===== src/rtl/trng_pkg.sv =====
// Shared constants and types for the ring-oscillator TRNG post-processing slice.
package trng_pkg;

    // Default build-time parameters of the harvester.
    localparam int DEF_N          = 30;
    localparam int DEF_WIDTH      = 8;
    localparam int DEF_SAMPLE_DIV = 4;
    localparam int DEF_REP_LIMIT  = 32;
    localparam int DEF_DEPTH      = 4;

    // Width of the saturating dropped-word counter.
    localparam int DROP_W = 16;

    // Von Neumann corrector states: waiting for the first or the second bit of a pair.
    typedef enum logic {
        IDLE       = 1'b0,
        HAVE_FIRST = 1'b1
    } vn_state_t;

    // A von Neumann pair yields a bit only when its two samples differ.
    function automatic logic vn_pair_emits(input logic first_bit, input logic second_bit);
        return first_bit ^ second_bit;
    endfunction

endpackage


===== src/rtl/trng_fifo.sv =====
// Synchronous show-ahead FIFO: the head word is presented whenever the FIFO is not empty.
// DEPTH must be a power of two and at least 2. Flush has priority over push and pop.
module trng_fifo
    import trng_pkg::*;
#(
    parameter int DEPTH = DEF_DEPTH,
    parameter int WIDTH = DEF_WIDTH
)(
    input  logic             clk,
    input  logic             rst_n,
    input  logic             push,
    input  logic             pop,
    input  logic             flush,
    input  logic [WIDTH-1:0] wdata,
    output logic [WIDTH-1:0] rdata,
    output logic             full,
    output logic             empty
);

    localparam int AW = (DEPTH > 1) ? $clog2(DEPTH) : 1;
    localparam logic [AW:0] PTR_ONE = {{AW{1'b0}}, 1'b1};

    logic [WIDTH-1:0] r_mem [DEPTH];
    logic [AW:0]      r_wr_ptr;
    logic [AW:0]      r_rd_ptr;
    logic             w_do_pop;
    logic             w_do_push;

    // Pointer wrap bit distinguishes full from empty when the index bits match.
    assign empty     = (r_wr_ptr == r_rd_ptr);
    assign full      = (r_wr_ptr[AW] != r_rd_ptr[AW]) && (r_wr_ptr[AW-1:0] == r_rd_ptr[AW-1:0]);
    assign w_do_pop  = pop && !empty;
    assign w_do_push = push && (!full || w_do_pop);

    // Head word, forced to zero while empty so stale storage never leaks out.
    always_comb begin
        rdata = {WIDTH{1'b0}};
        if (!empty) begin
            rdata = r_mem[r_rd_ptr[AW-1:0]];
        end else begin
            rdata = {WIDTH{1'b0}};
        end
    end

    // Storage and pointer update; flush simply rewinds both pointers.
    always_ff @(posedge clk or negedge rst_n) begin
        if (!rst_n) begin
            r_wr_ptr <= {(AW+1){1'b0}};
            r_rd_ptr <= {(AW+1){1'b0}};
            for (int i = 0; i < DEPTH; i++) begin
                r_mem[i] <= {WIDTH{1'b0}};
            end
        end else if (flush) begin
            r_wr_ptr <= {(AW+1){1'b0}};
            r_rd_ptr <= {(AW+1){1'b0}};
        end else begin
            if (w_do_push) begin
                r_mem[r_wr_ptr[AW-1:0]] <= wdata;
                r_wr_ptr <= r_wr_ptr + PTR_ONE;
            end
            if (w_do_pop) begin
                r_rd_ptr <= r_rd_ptr + PTR_ONE;
            end
        end
    end

endmodule


===== src/rtl/trng_harvester.sv =====
// TRNG post-processing: synchronise and XOR-fold the ring oscillators, decimate,
// von Neumann debias, repetition-count health test, pack into words and buffer.
module trng_harvester
    import trng_pkg::*;
#(
    parameter int N          = DEF_N,
    parameter int WIDTH      = DEF_WIDTH,
    parameter int SAMPLE_DIV = DEF_SAMPLE_DIV,
    parameter int REP_LIMIT  = DEF_REP_LIMIT,
    parameter int DEPTH      = DEF_DEPTH
)(
    input  logic              CLK,
    input  logic              RST_n,
    input  logic [N-1:0]      RO_IN,
    input  logic              EN,
    output logic [WIDTH-1:0]  RND_DATA,
    output logic              RND_VALID,
    input  logic              RND_READY,
    output logic              HEALTH_FAIL,
    output logic [DROP_W-1:0] DROP_CNT
);

    localparam int DIV_W = (SAMPLE_DIV > 1) ? $clog2(SAMPLE_DIV) : 1;
    localparam int REP_W = $clog2(REP_LIMIT + 1);
    localparam int CNT_W = (WIDTH > 1) ? $clog2(WIDTH) : 1;

    // XOR fold of all oscillator bits into a single raw bit.
    function automatic logic fold_bits(input logic [N-1:0] v);
        return ^v;
    endfunction

    logic [N-1:0]      r_s1;
    logic [N-1:0]      r_s2;
    logic              r_raw;
    logic [DIV_W-1:0]  r_div_cnt;
    vn_state_t         r_vn_state;
    logic              r_first;
    logic [WIDTH-2:0]  r_word;
    logic [CNT_W-1:0]  r_bit_cnt;
    logic [REP_W-1:0]  r_rep_cnt;
    logic              r_last;
    logic              r_health_fail;
    logic [DROP_W-1:0] r_drop_cnt;

    logic              w_strobe;
    logic [REP_W-1:0]  w_rep_next;
    logic              w_trip;
    logic              w_emit;
    logic              w_bit;
    logic [WIDTH-1:0]  w_word_next;
    logic              w_word_done;
    logic              w_hold;
    logic              w_push;
    logic              w_pop;
    logic              w_full;
    logic              w_empty;
    logic [WIDTH-1:0]  w_fifo_data;

    assign w_strobe = EN && (r_div_cnt == DIV_W'(SAMPLE_DIV - 1));

    // Two-flop synchroniser on every oscillator, then fold to one raw bit per cycle.
    always_ff @(posedge CLK or negedge RST_n) begin
        if (!RST_n) begin
            r_s1  <= {N{1'b0}};
            r_s2  <= {N{1'b0}};
            r_raw <= 1'b0;
        end else begin
            r_s1  <= RO_IN;
            r_s2  <= r_s1;
            r_raw <= fold_bits(r_s2);
        end
    end

    // Decimation counter: advances only while enabled, wraps on the sample strobe.
    always_ff @(posedge CLK or negedge RST_n) begin
        if (!RST_n) begin
            r_div_cnt <= {DIV_W{1'b0}};
        end else if (w_strobe) begin
            r_div_cnt <= {DIV_W{1'b0}};
        end else if (EN) begin
            r_div_cnt <= r_div_cnt + DIV_W'(1);
        end else begin
            r_div_cnt <= r_div_cnt;
        end
    end

    // Repetition-count next value and the trip condition on reaching the limit.
    always_comb begin
        w_rep_next = r_rep_cnt;
        w_trip     = 1'b0;
        if (w_strobe && !r_health_fail) begin
            if ((r_rep_cnt == {REP_W{1'b0}}) || (r_raw != r_last)) begin
                w_rep_next = REP_W'(1);
            end else if (r_rep_cnt < REP_W'(REP_LIMIT)) begin
                w_rep_next = r_rep_cnt + REP_W'(1);
            end else begin
                w_rep_next = r_rep_cnt;
            end
            w_trip = (w_rep_next == REP_W'(REP_LIMIT));
        end else begin
            w_rep_next = r_rep_cnt;
            w_trip     = 1'b0;
        end
    end

    // Health test state; the failure flag is sticky until the asynchronous reset.
    always_ff @(posedge CLK or negedge RST_n) begin
        if (!RST_n) begin
            r_rep_cnt     <= {REP_W{1'b0}};
            r_last        <= 1'b0;
            r_health_fail <= 1'b0;
        end else begin
            r_rep_cnt <= w_rep_next;
            if (w_strobe && !r_health_fail) begin
                r_last <= r_raw;
            end else begin
                r_last <= r_last;
            end
            if (w_trip) begin
                r_health_fail <= 1'b1;
            end else begin
                r_health_fail <= r_health_fail;
            end
        end
    end

    // Corrector output bit, packer word completion and FIFO handshake terms.
    always_comb begin
        w_emit = 1'b0;
        w_bit  = 1'b0;
        if (w_strobe && (r_vn_state == HAVE_FIRST) && vn_pair_emits(r_first, r_raw)) begin
            w_emit = 1'b1;
            w_bit  = r_first;
        end else begin
            w_emit = 1'b0;
            w_bit  = 1'b0;
        end
    end

    assign w_word_next = {r_word, w_bit};
    assign w_word_done = w_emit && (r_bit_cnt == CNT_W'(WIDTH - 1));
    // The trip edge already counts as failed so nothing is pushed or dropped there.
    assign w_hold      = r_health_fail || w_trip;
    assign w_push      = w_word_done && !w_hold;
    assign w_pop       = !w_empty && RND_READY;

    // Von Neumann pair FSM and MSB-first bit packer, both cleared while failed.
    always_ff @(posedge CLK or negedge RST_n) begin
        if (!RST_n) begin
            r_vn_state <= IDLE;
            r_first    <= 1'b0;
            r_word     <= {(WIDTH-1){1'b0}};
            r_bit_cnt  <= {CNT_W{1'b0}};
        end else if (w_hold) begin
            r_vn_state <= IDLE;
            r_first    <= 1'b0;
            r_word     <= {(WIDTH-1){1'b0}};
            r_bit_cnt  <= {CNT_W{1'b0}};
        end else if (w_strobe) begin
            case (r_vn_state)
                IDLE: begin
                    r_first    <= r_raw;
                    r_vn_state <= HAVE_FIRST;
                end
                HAVE_FIRST: begin
                    r_vn_state <= IDLE;
                end
                default: begin
                    r_vn_state <= IDLE;
                end
            endcase
            if (w_emit) begin
                r_word <= w_word_next[WIDTH-2:0];
                if (w_word_done) begin
                    r_bit_cnt <= {CNT_W{1'b0}};
                end else begin
                    r_bit_cnt <= r_bit_cnt + CNT_W'(1);
                end
            end else begin
                r_word    <= r_word;
                r_bit_cnt <= r_bit_cnt;
            end
        end else begin
            r_vn_state <= r_vn_state;
            r_first    <= r_first;
            r_word     <= r_word;
            r_bit_cnt  <= r_bit_cnt;
        end
    end

    // Saturating count of completed words discarded because the FIFO was full.
    always_ff @(posedge CLK or negedge RST_n) begin
        if (!RST_n) begin
            r_drop_cnt <= {DROP_W{1'b0}};
        end else if (w_push && w_full && !w_pop && (r_drop_cnt != {DROP_W{1'b1}})) begin
            r_drop_cnt <= r_drop_cnt + DROP_W'(1);
        end else begin
            r_drop_cnt <= r_drop_cnt;
        end
    end

    trng_fifo #(
        .DEPTH (DEPTH),
        .WIDTH (WIDTH)
    ) u_fifo (
        .clk   (CLK),
        .rst_n (RST_n),
        .push  (w_push),
        .pop   (w_pop),
        .flush (w_hold),
        .wdata (w_word_next),
        .rdata (w_fifo_data),
        .full  (w_full),
        .empty (w_empty)
    );

    assign RND_DATA    = w_fifo_data;
    assign RND_VALID   = !w_empty;
    assign HEALTH_FAIL = r_health_fail;
    assign DROP_CNT    = r_drop_cnt;

endmodule

===== config.mk =====
export PLATFORM = asap7
export DESIGN_NAME = trng_harvester
export DESIGN_NICKNAME = d
export VERILOG_FILES = /design/src/rtl/trng_pkg.sv /design/src/rtl/trng_fifo.sv /design/src/rtl/trng_harvester.sv
export SDC_FILE = /design/constraint.sdc
export NUM_CORES = 1
export LEC_CHECK = 0
export CAP_MARGIN = 5
export CELL_PAD_IN_SITES_DETAIL_PLACEMENT = 2
export CELL_PAD_IN_SITES_GLOBAL_PLACEMENT = 2
export CORE_ASPECT_RATIO = 0.75
export CORE_UTILIZATION = 45
export CORNER = BC
export CTS_CLUSTER_SIZE = 28
export DETAILED_ROUTE_END_ITERATION = 6
export DONT_BUFFER_PORTS = 1
export PLACE_DENSITY = 0.87
export SETUP_SLACK_MARGIN = 30.0
export SLEW_MARGIN = 20
export SYNTH_ARGS = -nofsm -noshare
export SYNTH_HDL_FRONTEND = slang
export SYNTH_HIERARCHICAL = 1
export SYNTH_MINIMUM_KEEP_SIZE = 0
export SYNTH_SLANG_ARGS = --single-unit

===== constraint.sdc =====
# times in ps, capacitances in fF
create_clock -name CLK -period 340 [get_ports CLK]
set_input_delay 17 -clock CLK [delete_from_list [all_inputs] [get_ports CLK]]
set_output_delay 17 -clock CLK [all_outputs]
set_load 1 [all_outputs]

==> results.ini, run 1 <==
[grt]
grt_use_m4_pct=4.35
grt_first_pass_wirelength_microns=4170
busiest_layer=M2
grt_usage_pct=13.0
grt_max_degree=97
grt_overflow=0
grt_pass1_vias=6450
m3_usage_pct=25.6
m2_usage_pct=31.9

[worst_setup_path]
regToRegSetupSlack_ps=24
crit_path_end_kind=flip-flop
path_max_fanout=11
crit_path_start_kind=flip-flop
critPathArrivalTime_ps=375
path_class=reg -> reg
cp.required_ps=400
r2r_cells=10
worstReg2RegStart=r_last
reg2reg_to=u_fifo/r_mem[18]

[layout]
drive_gt1_share_pct=42.0
finalNonFillerCells=1002
layout_commonest_cell=BUFx2
fillers=1318
diodes=0
finalNetCount=933
syn_to_final_growth_pct=31.3
mostFrequentLayoutCells=191 x BUFx2, 137 x DFFASRHQNx1, 137 x TIEHIx1

[clock_tree]
clk_pin_slew_ps=13
cts_root_buf=BUFx4
clock_latency_ps=67
clockBufferDepth=2
clock-sinks=137
cts_tree=built
cts-buffers-inserted=17
htree_num_levels=4

[sta]
tns_ps=0
drv_slew=0
worst_pin_slew_ps=171
fin_crit_sh_pct=92.8
slew_headroom_pct=46.4
whs_ps=6.43
rsz0062_at_grt=no
finalHoldViolCount=0
setup_viol=0
fmax_mhz=3170
clock_skew_ps=5.60
timing.final.crit_period_ps=316

[run_status]
status=finished, final reports clean

[min_path]
hold_class=in -> reg
hold_path.startpoint=EN
whs_endpoint=r_div_cnt[0]
min_delay_path_depth=5

[synthesis]
synth_area_sq_um=91.9
yosys_warnings=33
post_synth.cell_area_avg_sq_um=0.164
yosysSeqAreaShare_pct=56.5
yosysUniqueCellTypes=37
ys_ff_latch=137
synth_cells=559
synth-async-reset-ratio_pct=100
synth_ff_type=DFFASRHQNx1

[placement]
hpwl_microns=1320
gp_congestion=0.549
place_inst=770
io_buffer_count=0

[power_and_ir_drop]
p_per_area_nw_per_um2=10800
power_w=0.00131
peakVddDrop_mv=4.48
p_leak_nw=62.5

[floorplan]
core-area_sq_um=200
die_height_microns=14.4
std_cell_rows=45
io_pins=60
chipWidth_microns=18.5
dieArea_sq_um=266
start_util_pct=45.9

[drt]
drc_errors=0
dr.pass1.iters=4
vias_per_cell=7.59
wire_per_inst_microns=3.42
drt_iter0_drc=208
drtAntennaViolNets=0
vias=7608
wirelength_microns=3430

[flow_run]
drv_cap=0

-- routing by layer --
layer	wire length, microns	part of all wire [%]	vias up
M1	-	-	2324
M2	1200	35	4367
M3	1660	48	842
M4	499	15	73
M5	63	1.8	2
M6	7	0.20	0
M7	0	0	-
-- area by class of cell --
cell class	instances	area, sq um	share of cell area (%)
sequential	137	51.9	43.0
multi-input combinational	291	33.3	27.6
timing repair buffer	210	15.8	13.1
tie	137	5.99	4.97
inverter	105	4.65	3.85
clock buffer	18	3.44	2.85
clock inverter	14	2.95	2.44
tap	90	2.62	2.17
-- worst max-delay path by stage --
| stage | start | to | slack [ps] | depth (start not counted) |
|---|---|---|---|---|
| 4_1_cts | r_raw | u_fifo/r_mem[23] | 32 | 10 |
| 6_report | r_last | u_fifo/r_mem[18] | 24 | 10 |
| 2_1_floorplan | u_fifo/r_wr_ptr[0] | DROP_CNT[2] | 45 | 11 |
| 5_1_grt | r_last | u_fifo/r_mem[18] | 25 | 10 |
| 3_3_place_gp | r_raw | u_fifo/r_mem[13] | 29 | 9 |
| 3_5_place_dp | r_raw | u_fifo/r_mem[30] | 22 | 9 |
-- cells in the mapped netlist, drive strengths merged (11+ instances only) --
cell type	n	area share [%]
BUF	24	2.4
NAND2	35	3.6
AND3	49	4.7
OA211	23	2.9
INV	105	5.0
OR3	11	1.0
DFFASRHQN	137	57
OR4	11	1.2
OA21	13	1.4
XNOR2	48	8.6
AO21	36	3.9
-- what timing repair did --
action                                 4_1_cts  5_1_grt
setup endpoints to repair                   32       32
endpoints found under the hold margin      174       10
setup buffers                                2        6
pin swaps                                    0        3
hold buffers                               162       30
-- power breakdown --
part | total [W] | switching (W) | internal [W] | leakage (nW)
clock network | 0.000634 | 0.000317 | 0.000317 | 4.48
logic | 0.000203 | 0.0000955 | 0.000108 | 42.6
registers | 0.000470 | 0.0000193 | 0.000451 | 15.4
total | 0.00131 | 0.000432 | 0.000876 | 62.5
-- cell families after synthesis --
logic type / after synthesis / share of synthesized area (%)
buf+inv: 129 / 7.39
xor+xnor: 58 / 10.3
simple gates: 143 / 14.8
other cells: 2 / 0.0952
compound gates: 90 / 10.9
flops: 137 / 56.5
-- flip-flops by register name, indices dropped and copies added, names as in the netlist --
name,count
u_fifo/r_mem,32
r_rep_cnt,6
r_vn_state,1
r_div_cnt,2
r_s2,30
r_first,1
HEALTH_FAIL,1
u_fifo/r_rd_ptr,3
r_s1,30
r_word,7
r_raw,1
r_last,1
r_bit_cnt,3
u_fifo/r_wr_ptr,3
DROP_CNT,16
-- metrics by stage --
stage                     util [%]  instance area, sq um  setup WS [ps]
after global routing          60.3                   121           24.7
final                         60.3                   121           24.4
after CTS                     58.9                   118           31.6
after global placement        49.5                  99.1           29.0
after floorplan                  -                  97.8           45.4
after detailed placement      49.5                  99.1           21.8
-- critical path, stage by stage (launching register included) --
cell	delay, ps
DFFASRHQNx1	49
XOR2x2	27
OR5x1	36
AO221x1	31
AND2x2	29
INVx3	21
NOR3x2	22
AND4x1	27
BUFx3	22
AND3x1	17
AO21x2	20
Power figures use the tool's default switching activity.
==> run 2, diff against run 1 <==
--- a/config.mk
+++ b/config.mk
@@ -6,15 +6,13 @@
 export NUM_CORES = 1
 export LEC_CHECK = 0
 export CAP_MARGIN = 5
-export CELL_PAD_IN_SITES_DETAIL_PLACEMENT = 2
-export CELL_PAD_IN_SITES_GLOBAL_PLACEMENT = 2
 export CORE_ASPECT_RATIO = 0.75
-export CORE_UTILIZATION = 45
+export CORE_UTILIZATION = 63
 export CORNER = BC
 export CTS_CLUSTER_SIZE = 28
 export DETAILED_ROUTE_END_ITERATION = 6
 export DONT_BUFFER_PORTS = 1
-export PLACE_DENSITY = 0.87
+export PLACE_DENSITY = 0.86
 export SETUP_SLACK_MARGIN = 30.0
 export SLEW_MARGIN = 20
 export SYNTH_ARGS = -nofsm -noshare
==> results.ini, run 2 (synthesis gave the netlist of run 1 again) <==
[drt]
wl_m2_microns=662  ; -45%
wl_m4_microns=379  ; -24%
wire_per_inst_microns=2.27  ; -34%
drc_errors=0  ; unchanged
wl_m3_microns=1140  ; -31%
dr.pass1.iters=4  ; unchanged
drtAntennaViolNets=0  ; unchanged
highest_layer=M5
wirelength_microns=2220  ; -35%
drt_iter0_drc=254  ; +22%
vias=6802  ; -11%
vias_per_cell=6.93  ; -8.7%

[flow_run]
drv_cap=0  ; unchanged

[floorplan]
chipWidth_microns=15.9  ; -14%
start_util_pct=64.5  ; +19 points
io_pins=60  ; unchanged
std_cell_rows=38  ; -16%
die_height_microns=12.5  ; -13%
core-area_sq_um=142  ; -29%
dieArea_sq_um=199  ; -25%

[clock_tree]
cts_tree=built
clk_pin_slew_ps=14  ; about the same
clock-sinks=137  ; unchanged
clock_latency_ps=64  ; -3 ps
clockBufferDepth=2  ; unchanged
cts_root_buf=BUFx4
cts-buffers-inserted=17  ; unchanged
htree_num_levels=4  ; unchanged

[sta]
setup_viol=0  ; unchanged
fin_crit_sh_pct=88.3  ; -4.5 points
worst_pin_slew_ps=179  ; +7.97 ps
clock_skew_ps=5.23  ; -0.371 ps
slew_headroom_pct=43.9  ; -2.5 points
tns_ps=0  ; unchanged
timing.final.crit_period_ps=300  ; -15.5 ps
drv_slew=0  ; unchanged
rsz0062_at_grt=no
fmax_mhz=3330  ; +5.2%
finalHoldViolCount=0  ; unchanged

[layout]
syn_to_final_growth_pct=30.0
fin_area_sq_um=119  ; -0.99%
drive_gt1_share_pct=41.5  ; -0.45 points
mostFrequentLayoutCells=189 x BUFx2, 137 x DFFASRHQNx1, 137 x TIEHIx1
finalNonFillerCells=981  ; -2.1%
finalNetCount=927  ; -0.64%
largest_register_ffs=32  ; unchanged
diodes=0  ; unchanged
top_regs=u_fifo/r_mem x32, r_s1 x30, r_s2 x30
layout_commonest_cell=BUFx2
regMostFlops=u_fifo/r_mem

[worst_setup_path]
reg2reg_to=u_fifo/r_mem[22]
path_class=reg -> reg
crit_start=u_fifo/r_wr_ptr[1]
crit_path_start_kind=flip-flop
cp.required_ps=387  ; -12 ps
crit_path_end_kind=flip-flop
critPathArrivalTime_ps=348  ; -28 ps
r2r_cells=9  ; -1
worstReg2RegStart=u_fifo/r_wr_ptr[1]
regToRegSetupSlack_ps=40  ; +15 ps
path_max_fanout=40  ; +29
crit_end=u_fifo/r_mem[22]

[grt]
grt_usage_pct=12.7  ; -0.31 points
grt_pass1_vias=5678  ; -12%
grt_first_pass_wirelength_microns=3090  ; -26%
grt_overflow=0  ; unchanged
grt_max_degree=95  ; -2.1%

[placement]
place_area_sq_um=98.6  ; -0.50%
gp_congestion=0.643  ; +17%
hpwl_microns=1060  ; -19%
place_inst=755  ; -1.9%
io_buffer_count=0  ; unchanged

[min_path]
hold_class=in -> reg

[power_and_ir_drop]
peakVddDrop_mv=4.94  ; +10%
power_w=0.00127  ; -2.8%
p_leak_nw=61.7  ; -1.3%
p_per_area_nw_per_um2=10600  ; -1.9%

[run_status]
status=finished, final reports clean

[run 2: cell types whose count changed in the layout (fill, tap and decap cells not counted), sizes merged]
cell,delta
BUF,-7
CKINVDC,-1
INV,+1
[run 2: timing repair]
action	4_1_cts	5_1_grt
setup endpoints to repair	24	32
pin swaps	0	0
hold buffers	159	32
hold endpoints to repair	177	11
setup buffers	0	4
[run 2: routing by layer]
| metal | track usage, % | up-vias |
|---|---|---|
| M7 | 0 | - |
| M6 | 0 | 0 |
| M5 | 2.79 | 0 |
| M4 | 4.58 | 50 |
| M3 | 25.4 | 802 |
| M2 | 30.3 | 3639 |
| M1 | - | 2311 |
[run 2: how the worst min path moves through the flow]
| stage | start | to | slack, ps | cells after the start |
|---|---|---|---|---|
| global route | RO_IN[29] | r_s1[29] | 2 | 5 |
| CTS | RO_IN[3] | r_s1[3] | -25 | 3 |
| global placement | RO_IN[15] | r_s1[15] | 7 | 0 |
| detailed placement | RST_n | r_s2[22] | 7 | 0 |
| floorplan | RST_n | DROP_CNT[0] | 0.1 | 0 |
| finish | RO_IN[29] | r_s1[29] | 4 | 5 |
[run 2: through the flow]
step	setup slack, ps	util, %	hold slack [ps]
final	39.9	83.9	4.15
after global routing	33.4	83.9	2.41
after CTS	32.6	81.9	-25.0
after detailed placement	28.3	69.3	6.88
after global placement	33.3	69.3	7.07
after floorplan	45.4	-	0.0965
[run 2: where the power goes]
group | internal, W | switching, W | leakage [nW]
Sequential | 0.000452 | 0.0000181 | 15.4
Combinational | 0.000105 | 0.0000806 | 41.8
Clock | 0.000313 | 0.000302 | 4.46
[run 2: area by class of cell]
| cell class | instances | area (sq um) |
|---|---|---|
| clock buffer | 17 | 3.37 |
| sequential | 137 | 51.9 |
| tie | 137 | 5.99 |
| multi-input combinational | 291 | 33.3 |
| inverter | 105 | 4.65 |
| timing repair buffer | 204 | 15.3 |
| tap | 76 | 2.22 |
| fill | 454 | 22.9 |
| clock inverter | 14 | 2.80 |
[run 2: worst max-delay path: stages (launching register included)]
cell and delay (ps):
DFFASRHQNx1 63, XOR2x1 26, OR3x1 24, INVx1 7, INVx1 7, AND2x2 24, OR4x1 28, BUFx3 35
NAND2x2 37, AO21x2 23
